--- config.mk ---
export PLATFORM = ihp-sg13g2
export DESIGN_NAME = mesh_input_unit
export DESIGN_NICKNAME = d
export VERILOG_FILES = /design/src/rtl/mesh_input_unit.sv
export SDC_FILE = /design/constraint.sdc
export NUM_CORES = 1
export LEC_CHECK = 0
export BUFFER_PORTS_ARGS = -buffer_cell sg13g2_buf_1
export CORE_ASPECT_RATIO = 1.75
export CORE_MARGIN = 25
export CORE_UTILIZATION = 33
export CTS_CLUSTER_DIAMETER = 40
export DETAILED_ROUTE_END_ITERATION = 8
export GPL_ROUTABILITY_DRIVEN = 0
export PLACE_DENSITY = 0.53
export SYNTH_ARGS = -nofsm -noshare
export SYNTH_HDL_FRONTEND = slang
export SYNTH_SLANG_ARGS = --single-unit
--- constraint.sdc ---
create_clock -name clk -period 1.37 [get_ports clk]
set_clock_uncertainty 0.2 [all_clocks]
set_input_delay 0 -clock clk [delete_from_list [all_inputs] [get_ports clk]]
set_output_delay 0 -clock clk [all_outputs]
set_load 0.01 [all_outputs]
--- src/rtl/mesh_input_unit.sv ---
// Per-port MESH router input stage: flit FIFO, XY route of the head flit, backpressure.
// Optional MESH_INPUT_DROP_CNT_EN adds an 8-bit saturating dropped-flit counter port.
module mesh_input_unit #(
    parameter int unsigned FIFO_DEPTH = 4,
    parameter int unsigned DATA_WIDTH = 32,
    parameter int unsigned X_W        = 2,
    parameter int unsigned Y_W        = 2,
    parameter int unsigned X_LOC      = 0,
    parameter int unsigned Y_LOC      = 0
) (
    input  logic                  clk,
    input  logic                  reset_n,
    input  logic [DATA_WIDTH-1:0] i_data,
    input  logic                  i_data_val,
    output logic                  o_stop,
    input  logic                  i_en,
    output logic [DATA_WIDTH-1:0] o_data,
    output logic [0:4]            o_req_output,
    output logic                  o_empty
`ifdef MESH_INPUT_DROP_CNT_EN
    ,
    output logic [7:0]            o_drop_cnt
`endif
);

    localparam int unsigned PTR_W = (FIFO_DEPTH > 1) ? $clog2(FIFO_DEPTH) : 1;
    localparam int unsigned CNT_W = PTR_W + 1;
    localparam logic [CNT_W-1:0] FULL_CNT = CNT_W'(FIFO_DEPTH);
    localparam logic [X_W-1:0]   X_HERE   = X_W'(X_LOC);
    localparam logic [Y_W-1:0]   Y_HERE   = Y_W'(Y_LOC);

    logic [DATA_WIDTH-1:0] mem [FIFO_DEPTH];
    logic [PTR_W-1:0]      wr_ptr;
    logic [PTR_W-1:0]      rd_ptr;
    logic [CNT_W-1:0]      count;

    logic                  full;
    logic                  empty;
    logic                  push;
    logic                  pop;
    logic [DATA_WIDTH-1:0] head;
    logic [X_W-1:0]        dest_x;
    logic [Y_W-1:0]        dest_y;

    assign full  = (count == FULL_CNT);
    assign empty = (count == '0);
    // A full FIFO still accepts a flit when the head leaves in the same cycle.
    assign push  = i_data_val && (!full || i_en);
    assign pop   = i_en && !empty;

    assign o_stop  = full;
    assign o_empty = empty;

    // Flit storage carries no reset; empty-masking on the outputs hides stale entries.
    always_ff @(posedge clk) begin
        if (push) begin
            mem[wr_ptr] <= i_data;
        end
    end

    always_ff @(posedge clk or negedge reset_n) begin
        if (!reset_n) begin
            wr_ptr <= '0;
            rd_ptr <= '0;
            count  <= '0;
        end else begin
            if (push) begin
                wr_ptr <= wr_ptr + 1'b1;
            end
            if (pop) begin
                rd_ptr <= rd_ptr + 1'b1;
            end
            case ({push, pop})
                2'b10:   count <= count + 1'b1;
                2'b01:   count <= count - 1'b1;
                default: count <= count;
            endcase
        end
    end

    assign head   = mem[rd_ptr];
    assign o_data = empty ? '0 : head;
    assign dest_x = head[DATA_WIDTH-1 -: X_W];
    assign dest_y = head[DATA_WIDTH-1-X_W -: Y_W];

    // XY dimension-order routing; y grows southward. Bit order is c,n,e,s,w.
    always_comb begin
        o_req_output = '0;
        if (!empty) begin
            if (dest_x > X_HERE) begin
                o_req_output[2] = 1'b1;
            end else if (dest_x < X_HERE) begin
                o_req_output[4] = 1'b1;
            end else if (dest_y > Y_HERE) begin
                o_req_output[3] = 1'b1;
            end else if (dest_y < Y_HERE) begin
                o_req_output[1] = 1'b1;
            end else begin
                o_req_output[0] = 1'b1;
            end
        end
    end

`ifdef MESH_INPUT_DROP_CNT_EN
    logic drop;
    assign drop = i_data_val && full && !i_en;

    always_ff @(posedge clk or negedge reset_n) begin
        if (!reset_n) begin
            o_drop_cnt <= '0;
        end else if (drop && (o_drop_cnt != 8'hFF)) begin
            o_drop_cnt <= o_drop_cnt + 8'd1;
        end
    end
`endif

endmodule

==> results of run 1 <==
## cell type report
type                            count  area (sq um)  area share
Sequential cell                   135          6623      0.3972
Multi-Input combinational cell    245          4502      0.2700
Timing Repair Buffer              194          3048      0.1828
Clock buffer                       49          1504     0.09021
Tie cell                          130         943.5     0.05658
Clock inverter                      7         38.10    0.002285
Inverter                            3         16.33   0.0009793
## layer usage
metal	share of wire	track usage
Metal4	0.0036	0
Metal3	0.40	0.07835
Metal2	0.60	0.1435
Metal5	0	0
## synthesized netlist by cell type (all sizes together) (4+ instances only)
| cell type | number |
|---|---|
| nor3 | 7 |
| nor2b | 38 |
| buf | 34 |
| nor2 | 7 |
| o21ai | 4 |
| nand3 | 4 |
| a21oi | 5 |
| mux4 | 30 |
| mux2 | 134 |
| dfrbpq | 135 |
## power groups by stage
stage          Combinational [mW]  Sequential [mW]  Clock (mW)
3_3_place_gp                 5.90             8.78           0
4_1_cts                      6.76             8.84        4.99
2_1_floorplan                4.38             8.51           0
3_5_place_dp                 5.94             8.85           0
6_report                     7.92             8.82        4.92
5_1_grt                      8.50             8.98        5.19
## what timing repair did
action                                 CTS  global route
setup buffers                            9            29
setup endpoints to repair               66            88
hold buffers                            35             0
pin swaps                                1             8
endpoints found under the hold margin  142             0
resized for setup                       67            95
gates cloned                             0             0
## worst max path at each step
| stage | start | to | slack, ns | depth (start not counted) |
|---|---|---|---|---|
| final | rd_ptr[0]$_DFFE_PN0P_ | o_data[26] | -0.08 | 6 |
| after global routing | rd_ptr[0]$_DFFE_PN0P_ | o_req_output[0] | -0.18 | 5 |
| after CTS | rd_ptr[1]$_DFFE_PN0P_ | o_req_output[0] | -0.12 | 5 |
| after detailed placement | count[2]$_DFFE_PN0P_ | mem[1][5]$_DFFE_PP_ | -0.01 | 6 |
| after global placement | count[2]$_DFFE_PN0P_ | mem[3][24]$_DFFE_PP_ | -0.01 | 5 |
| after floorplan | count[2]$_DFFE_PN0P_ | mem[3][30]$_DFFE_PP_ | 0.01 | 7 |
## sequential cells by signal (all words and copies together), names as in the netlist
| name | flops |
|---|---|
| count | 3 |
| rd_ptr | 2 |
| wr_ptr | 2 |
| mem | 128 |
## logic make-up (layout without fill, tap and decap cells)
| kind of cell | after synthesis | in the layout | synth area share |
|---|---|---|---|
| XOR/XNOR | 3 | 3 | 0.003786 |
| AO/OA/AOI/OAI | 11 | 11 | 0.009307 |
| flip-flops | 135 | 135 | 0.5750 |
| multiplexers | 164 | 164 | 0.3108 |
| AND/OR/NAND/NOR | 67 | 67 | 0.05442 |
| buffers and inverters | 37 | 253 | 0.04543 |
| other | 2 | 130 | 0.001262 |
## through the flow
step	area [sq um]	worst slack, ns	hold slack, ns	power (mW)
after floorplan	12430	0.01205	-0.1030	12.89
after global placement	13180	-0.01114	0.02968	14.68
after detailed placement	13180	-0.01269	0.03499	14.78
after CTS	15760	-0.1220	0.0006501	20.59
after global routing	16670	-0.1774	0.009141	22.68
final	16670	-0.07725	0.03690	21.66
## worst max-delay path, cell delays in order (launching register included)
cell and delay (ns):
dfrbpq_2 0.22, buf_8 0.10, buf_1 0.10, buf_8 0.09
mux4_1 0.21, nor2b_2 0.08, buf_2 0.08
==> results.md, run 1 <==
* Req. time, crit path at around 1.2 ns
* Sum of negative setup slack at -2.834 ns
* CTS Buf Count at 49
* Yosys warnings at 1
* Fill cells at approximately 1.8k
* CTS root buf: buf_8
* Share of layout cells above drive strength 1 at 0.2516
* Worst setup margin at -0.07725 ns
* Half-perimeter wire length after placement at 16300 um
* Hold Crit Endpoint: mem[0][28]$_DFFE_PP_
* Max Fclk at 691.0 MHz
* Metal2 WL at about 13000 um
* Combinational Power Share at 0.366
* Crit Path Class: flip-flop to output pin
* Avg Cell Area, Syn at 27.45 sq um
* Worst slew pin tran at between 0.2 and 0.25 ns
* Via count at about 4k
* R2R depth at 8
* CTS tree: built
* Rel. slew slack at 0.9076
* Global-route wire length before repair at roughly 34000 um
* RSZ-0062 raised after global routing: yes
* Final max-slew violation count at 0
* Fin. Hold Viols at 0
* Final setup fails at 82
* Area contributors post-synth: dfrbpq_1 58%, mux2_1 21%, mux4_1 9.9%
* FF-to-FF setup slack at -0.07 ns
* Power share of the clock group at 0.227
* Leak at 1246 nW
* Netlist cell types at 27
* Synth Cell Area at 11500 sq um
* Flops & latches, synth at about 140
* Switch Pwr at roughly 4.8 mW
* Core Util, Final at 0.4901
* Pwr/cell area at roughly 1300 nW/um^2
* Most frequent cells in the layout: 133 x mux2_1, 130 x dfrbpq_1, 128 x tiehi
* Failing checks: fanout limit, setup timing
* Final cell count without fillers at ~760
* PortBufs at just over 70
* Core ar. at roughly 34000 sq um
* Die Ht at roughly 300 um
* Row Count at 64
* DRC at 0
* Vias in the first global route at ~4.5k
* Hold crit path type: input port to flip-flop
* Sw frac at 0.2212
* Worst setup EP type: output pin
* Hold Crit Depth at 3
* Most common cell after layout, fill and taps aside: mux2_1
* Max-fanout violation count at 1
* Reg2Reg Capture Point: mem[1][5]$_DFFE_PP_
* Max-cap viol count at 0
* P_int at between 15 and 20 mW
* Post-DR wirelength/cell at ~29 um
* Initial Util at 0.3380
* Metal3 WL post-DR at a little under 9000 um
* Max IR drop VDD at 11.88 mV
* Antenna cells at 0
* Clock buffer depth at 3
* Die area at between 50000 and 60000 sq um
* Post-synth top flop: dfrbpq_1
* Inst Count DP at 638
* CTS clk-pin slew, worst paths at ~0.030 ns
* DRT antenna net count at 0
* # IOs at 75
* Congestion Overflow GR at 0
* H-tree levels at 5
* Initial antenna violation count at 0
* P&R area growth vs syn at 44.98%
* Syn Inst Count at approximately 420
* Reg-to-reg startpoint: count[2]$_DFFE_PN0P_
* Vias per cell at 5.290
* DR WL Metal4 at between 80 and 90 um
* Register area share after synthesis at 0.5750
* Data arrival, critical path at 1.25 ns
* TritonRoute pass-1 iters at 4
* Status: complete, but fails checks
* Top-area cell type share of the netlist area at 0.5750
* Nets at roughly 790
* Worst Setup Start Kind: flip-flop
* TAP cells at 0
* Shortest period the worst path allows at around 1.4 ns
* CTS Sinks at approximately 140
* Largest net degree at the start of global routing at 17
* Area leader, netlist: dfrbpq_1
* Iteration-0 DRC Markers at between 200 and 250
* Seq pwr share at 0.407
* Clk Latency, worst-skew pair at around 0.37 ns
* HP Start: i_data[28]
* Total Routing Usage GR at 0.05380
* Crit Path Max Fanout at 4
* Die width at ~190 um
* Final period util at 1.056
* Drt total wl at 22480 um
Note: power is estimated with default switching activity, not from simulation.
==> run 2, diff against run 1 <==
==> constraint.sdc (replaced) <==
create_clock -name clk -period 1.37 [get_ports clk]
set_clock_uncertainty 0.2 [all_clocks]
set_input_delay 0.274 -clock clk [delete_from_list [all_inputs] [get_ports clk]]
set_output_delay 0.274 -clock clk [all_outputs]
set_load 0.01 [all_outputs]
==> run 2 against run 1 <==
Via count is 0.35% higher. Combinational power down 3.9%. Total power fell by 1.6%. Highest routed layer unchanged. Sequential share of layout area down 0.056 points. Die area is the same. Critical path depth stayed put. Fmax decreased by 15%. The run still ends with fanout limit, setup timing unresolved. Utilization is 0.069 points higher.
==> results.md, run 2 (synthesized netlist as in run 1, its figures left out) <==
* TritonRoute pass-1 iters at 4 (unchanged)
* Vias per cell at 5.315 (was 5.290)
* Pwr/cell area at 1276 nW/um^2 (was 1299 nW/um^2)
* Share of layout cells above drive strength 1 at 0.2415 (was 0.2516)
* Leak at 1253 nW (was 1246 nW)
* Congestion Overflow GR at 0 (unchanged)
* Shortest period the worst path allows at 1.701 ns (was 1.447 ns)
* Max reg flops at 128 (unchanged)
* Final instance area at 16700 sq um (was 16670 sq um)
* Initial Util at 0.3380 (unchanged)
* CTS Buf Count at 49 (unchanged)
* P_int at 16.64 mW (was 16.87 mW)
* CP top delay family: buffers and inverters (unchanged)
* CTS root buf: buf_8 (unchanged)
* DRT antenna net count at 0 (unchanged)
* H-tree levels at 5 (unchanged)
* Power share of the clock group at 0.230 (was 0.227)
* Global-route wire length before repair at 33030 um (was 33650 um)
* Combinational Power Share at 0.357 (was 0.366)
* CTS clk-pin slew, worst paths at 0.03 ns (about the same)
* Req. time, crit path at 0.90 ns (was 1.17 ns)
* Worst slew pin tran at 0.2110 ns (was 0.2318 ns)
* Top flop regs: mem: 128 flops, count: 3 flops (unchanged)
* Initial antenna violation count at 0 (unchanged)
* Status: complete, but fails checks (unchanged)
* Crit-path slowest cell: dfrbpq_2 (unchanged)
* Row Count at 64 (unchanged)
* Reg with most FFs: mem (unchanged)
* Most common cell after layout, fill and taps aside: mux2_1 (unchanged)
* Fill cells at 1812 (was 1846)
* Core ar. at 34020 sq um (unchanged)
* Final max-slew violation count at 0 (unchanged)
* Buf+Inv Stages, Crit Path at 4 (unchanged)
* Final setup fails at 134 (was 82)
* Largest net degree at the start of global routing at 17 (unchanged)
* Rel. slew slack at 0.9158 (was 0.9076)
* Total power at 21.30 mW (was 21.66 mW)
* Die Ht at 297.0 um (unchanged)
* Total Routing Usage GR at 0.05222 (was 0.05380)
* Crit Path Class: flip-flop to output pin (unchanged)
* Die area at 56760 sq um (unchanged)
* PortBufs at 72 (unchanged)
* Data arrival, critical path at 1.23 ns (was 1.25 ns)
* P&R area growth vs syn at 45.18% (was 44.98%)
* Critical path cell sequence: buf_16 > buf_1 > buf_8 > mux4_1 > nor2b_2 > buf_2 (was buf_8 > buf_1 > buf_8 > mux4_1 > nor2b_2 > buf_2)
* Post-DR wirelength/cell at 28.25 um (was 29.47 um)
* Sw frac at 0.2191 (was 0.2212)
* Final period util at 1.242 (was 1.056)
* Inst Count DP at 646 (was 638)
* Crit Path Max Fanout at 7 (was 4)
* Clk Latency, worst-skew pair at 0.36 ns (was 0.37 ns)
* CTS Sinks at 135 (unchanged)
* CTS tree: built (unchanged)
* # IOs at 75 (unchanged)
* Nets at 793 (was 794)
* Largest stage delay, worst path at 0.21 ns (was 0.22 ns)
* Hold crit path type: input port to async pin (was input port to flip-flop)
* Iteration-0 DRC Markers at 166 (was 226)
* DRC at 0 (unchanged)
* Half-perimeter wire length after placement at 16180 um (was 16300 um)
* Final Hold Slack at 0.04905 ns (was 0.03690 ns)
* Clock buffer depth at 3 (unchanged)
* Die width at 191.1 um (unchanged)
* Drt total wl at 21520 um (was 22480 um)
* Via count at 4050 (was 4036)
* Switch Pwr at 4.667 mW (was 4.790 mW)
* Vias in the first global route at 4600 (was 4526)
* Final cell count without fillers at 762 (was 763)
* TAP cells at 0 (unchanged)
* Max-fanout violation count at 1 (unchanged)
* Max-cap viol count at 0 (unchanged)
* Worst setup EP type: output pin (unchanged)
* Most frequent cells in the layout: 134 x mux2_1, 130 x dfrbpq_1, 128 x tiehi (was 133 x mux2_1, 130 x dfrbpq_1, 128 x tiehi)
* Seq pwr share at 0.413 (was 0.407)
* Failing checks: fanout limit, setup timing (unchanged)
* Worst Setup Start Kind: flip-flop (unchanged)
* Placed standard-cell area at 13550 sq um (was 13180 sq um)
* RSZ-0062 raised after global routing: yes (unchanged)
* Fin. Hold Viols at 0 (unchanged)
* Max IR drop VDD at 11.28 mV (was 11.88 mV)
* Max Fclk at 587.8 MHz (was 691.0 MHz)
* Core Util, Final at 0.4908 (was 0.4901)
* Worst setup margin at -0.3314 ns (was -0.07725 ns)
* Antenna cells at 0 (unchanged)
[run 2: cell types whose count changed in the layout (fill, tap and decap cells not counted), moves of 3 or more]
cell	before	now
buf_16	34	38
buf_2	42	45
buf_8	66	61
nor2b_1	9	19
nor2b_2	29	19
dlygate4sd3_1	35	32
[run 2: area by class of cell]
| cell class | instances | area [sq um] | share of cell area |
|---|---|---|---|
| flip-flops and latches | 135 | 6623 | 0.3966 |
| multi-input cells | 245 | 4456 | 0.2669 |
| repair buffers | 193 | 3104 | 0.1859 |
| clock buffers | 49 | 1504 | 0.09008 |
| tie cells | 130 | 943.5 | 0.05650 |
| clock inverters | 7 | 38.10 | 0.002282 |
| inverters | 3 | 29.03 | 0.001739 |
[run 2: repair_timing]
| action | in CTS | in global routing |
|---|---|---|
| resized for setup | 75 | 58 |
| hold buffers | 32 | 0 |
| pin swaps | 5 | 4 |
| hold endpoints to repair | 128 | 0 |
| setup buffers | 12 | 18 |
| setup endpoints to repair | 56 | 158 |
[run 2: path summary, 6_finish.rpt]
kind,startpoint,endpoint,slack [ns],cells after the start
hold / removal,reset_n,count[1]$_DFFE_PN0P_,0.05,1
setup / recovery,rd_ptr[0]$_DFFE_PN0P_,o_data[4],-0.33,6
max in group asynchronous,reset_n,wr_ptr[0]$_DFFE_PN0P_,0.90,1
setup reg to reg,count[2]$_DFFE_PN0P_,mem[1][30]$_DFFE_PP_,-0.07,8
hold reg to reg,wr_ptr[0]$_DFFE_PN0P_,wr_ptr[0]$_DFFE_PN0P_,0.11,1
min in group clk,i_en,count[1]$_DFFE_PN0P_,0.05,4
[run 2: power groups by stage]
stage	Clock [mW]	Combinational, mW	Sequential (mW)
after floorplan	0	4.38	8.51
final	4.90	7.61	8.80
after global placement	0	6.27	8.77
after CTS	4.96	7.07	8.82
after detailed placement	0	6.32	8.84
after global routing	5.15	8.17	8.96
[run 2: worst reg2reg max path, stage delays in order, from the launching register on]
cell      delay [ns]
dfrbpq_2        0.18
buf_2           0.08
nor2b_2         0.08
a21o_2          0.15
buf_2           0.09
nor3_2          0.14
buf_8           0.15
buf_16          0.09
mux2_1          0.15
[run 2: metrics by stage]
step / setup TNS (ns) / worst slack (ns)
4_1_cts: -13.58 / -0.3670
3_3_place_gp: -11.97 / -0.1583
3_5_place_dp: -13.30 / -0.1458
5_1_grt: -24.58 / -0.4209
2_1_floorplan: -1.272 / -0.02956
6_report: -11.96 / -0.3314
[run 2: per-layer routing]
layer   global-route usage  vias to the layer above  wire, um
Metal5                   0                        -         0
Metal4                   0                        0       180
Metal3             0.07578                       23      8668
Metal2              0.1396                     1818     12680
Metal1                   -                     2209         -
==> run 3, diff against run 2 <==
--- a/config.mk
+++ b/config.mk
@@ -6,7 +6,7 @@
 export NUM_CORES = 1
 export LEC_CHECK = 0
 export BUFFER_PORTS_ARGS = -buffer_cell sg13g2_buf_1
-export CORE_ASPECT_RATIO = 1.75
+export CORE_ASPECT_RATIO = 2
 export CORE_MARGIN = 25
 export CORE_UTILIZATION = 33
 export CTS_CLUSTER_DIAMETER = 40
==> run 3 against run 2 <==
The flow still finishes with violations (fanout limit, setup timing). Cell count down 0.52%. Die area up 0.70%. Routed wire length up 3.4%. Utilization down 0.62 points. Via count up 1.2%. Critical path type unchanged. Clock power about the same. Flip-flop and latch count unchanged. Critical path depth unchanged. Register-to-register slack better by 0.09 ns. Hold slack worse by 0.023 ns. Critical endpoint is now o_req_output[2]. Highest routed layer unchanged.
==> results.md, run 3 (synthesized netlist as in run 1, its figures left out) <==
* CTS root buf: buf_8 (unchanged)
* Antenna cells at 0 (unchanged)
* Die area at 57150 sq um (was 56760 sq um)
* Max-cap viol count at 0 (unchanged)
* Power share of the clock group at 0.229 (was 0.230)
* Final max-slew violation count at 0 (unchanged)
* Sum of negative setup slack at -9.856 ns (was -11.96 ns)
* PortBufs at 72 (unchanged)
* Placed standard-cell area at 13390 sq um (was 13550 sq um)
* P&R area growth vs syn at 44.53% (was 45.18%)
* Core ar. at 34300 sq um (was 34020 sq um)
* Total power at 21.48 mW (was 21.30 mW)
* Top flop regs: mem: 128 flops, count: 3 flops (unchanged)
* TritonRoute pass-1 iters at 4 (unchanged)
* Die Ht at 314.0 um (was 297.0 um)
* Congestion Overflow GR at 0 (unchanged)
* Status: complete, but fails checks (unchanged)
* DRC at 0 (unchanged)
* Req. time, crit path at 0.90 ns (about the same)
* Final setup fails at 36 (was 134)
* Share of layout cells above drive strength 1 at 0.2454 (was 0.2415)
* Half-perimeter wire length after placement at 16200 um (was 16180 um)
* Pwr/cell area at 1292 nW/um^2 (was 1276 nW/um^2)
* Total Routing Usage GR at 0.05341 (was 0.05222)
* Most common cell after layout, fill and taps aside: mux2_1 (unchanged)
* Final instance area at 16620 sq um (was 16700 sq um)
* Clk Latency, worst-skew pair at 0.37 ns (was 0.36 ns)
* Reg with most FFs: mem (unchanged)
* Combinational Power Share at 0.361 (was 0.357)
* Max Fclk at 592.6 MHz (was 587.8 MHz)
* Worst Setup Start Kind: flip-flop (unchanged)
* Worst slew pin tran at 0.2223 ns (was 0.2110 ns)
* Hold crit path type: input port to flip-flop (was input port to async pin)
* Core Util, Final at 0.4846 (was 0.4908)
* Worst setup margin at -0.3175 ns (was -0.3314 ns)
* Global-route wire length before repair at 33700 um (was 33030 um)
* Vias per cell at 5.409 (was 5.315)
* Largest net degree at the start of global routing at 17 (unchanged)
* Max IR drop VDD at 10.74 mV (was 11.28 mV)
* CTS Sinks at 135 (unchanged)
* Worst setup EP type: output pin (unchanged)
* P_int at 16.71 mW (was 16.64 mW)
* DRT antenna net count at 0 (unchanged)
* Iteration-0 DRC Markers at 268 (was 166)
* Leak at 1260 nW (was 1253 nW)
* CTS Buf Count at 49 (unchanged)
* Row Count at 69 (was 64)
* Clock buffer depth at 3 (unchanged)
* Data arrival, critical path at 1.21 ns (was 1.23 ns)
* Crit Path Class: flip-flop to output pin (unchanged)
* Post-DR wirelength/cell at 29.35 um (was 28.25 um)
* Drt total wl at 22250 um (was 21520 um)
* Fin. Hold Viols at 0 (unchanged)
* Shortest period the worst path allows at 1.687 ns (was 1.701 ns)
* Vias in the first global route at 4618 (was 4600)
* TAP cells at 0 (unchanged)
* CTS tree: built (unchanged)
* Max reg flops at 128 (unchanged)
* Via count at 4100 (was 4050)
* Initial Util at 0.3353 (was 0.3380)
* Crit Path Max Fanout at 7 (unchanged)
* Initial antenna violation count at 0 (unchanged)
* DP Worst Slack at -0.1301 ns (was -0.1458 ns)
* Final Hold Slack at 0.02635 ns (was 0.04905 ns)
* Most frequent cells in the layout: 134 x mux2_1, 130 x dfrbpq_1, 128 x tiehi (unchanged)
* H-tree levels at 5 (unchanged)
* Rel. slew slack at 0.9114 (was 0.9158)
* Switch Pwr at 4.765 mW (was 4.667 mW)
* Die width at 182.0 um (was 191.1 um)
* Max-fanout violation count at 1 (unchanged)
* Seq pwr share at 0.410 (was 0.413)
* Inst Count DP at 643 (was 646)
* RSZ-0062 raised after global routing: yes (unchanged)
* Final cell count without fillers at 758 (was 762)
* # IOs at 75 (unchanged)
* Nets at 789 (was 793)
* CTS clk-pin slew, worst paths at 0.02 ns (was 0.03 ns)
* Final period util at 1.232 (was 1.242)
* Failing checks: fanout limit, setup timing (unchanged)
* Sw frac at 0.2218 (was 0.2191)
-- run 3: power by group through the flow --
stage	clock network (mW)	registers [mW]	logic, mW
finish	4.92	8.80	7.75
global route	5.18	8.98	8.31
CTS	4.99	8.83	6.98
detailed placement	0	8.84	6.20
global placement	0	8.77	6.12
floorplan	0	8.51	4.38
-- run 3: cell type report --
| type | count | area [sq um] |
|---|---|---|
| fill | 1912 | 17680 |
| sequential | 135 | 6623 |
| multi-input combinational | 245 | 4492 |
| timing repair buffer | 189 | 2994 |
| clock buffer | 49 | 1504 |
| tie | 130 | 943.5 |
| clock inverter | 7 | 38.10 |
| inverter | 3 | 29.03 |
-- run 3: metal layers --
metal,vias up,track usage,wire length [um]
Metal1,2212,-,-
Metal2,1853,0.1447,13140
Metal3,35,0.07644,8930
Metal4,0,0.0003918,179
Metal5,-,0,0
-- run 3: final timing paths --
kind                                       startpoint               endpoint  slack [ns]  cells after the start
worst max-delay path            rd_ptr[1]$_DFFE_PN0P_        o_req_output[2]       -0.32                      6
min in group asynchronous                     reset_n  rd_ptr[0]$_DFFE_PN0P_        0.06                      1
max in group asynchronous                     reset_n   count[1]$_DFFE_PN0P_        0.89                      1
worst min-delay path                             i_en   count[1]$_DFFE_PN0P_        0.03                      4
worst min register to register  wr_ptr[0]$_DFFE_PN0P_  wr_ptr[0]$_DFFE_PN0P_        0.11                      1
worst max register to register   count[0]$_DFFE_PN0P_   mem[3][27]$_DFFE_PP_        0.02                      7
-- run 3: critical path, stage by stage, from the launching register on --
cell and delay, ns:
dfrbpq_2 0.23, buf_8 0.11, mux2_1 0.17, mux2_1 0.15, nor2_2 0.07, nor2_1 0.04
buf_2 0.08
-- run 3: repair_timing --
item | CTS | global route
pin swaps | 5 | 5
hold buffers | 32 | 0
hold endpoints to repair | 128 | 0
setup buffers | 8 | 20
endpoints found under the setup margin | 108 | 143
gates resized for setup | 72 | 63
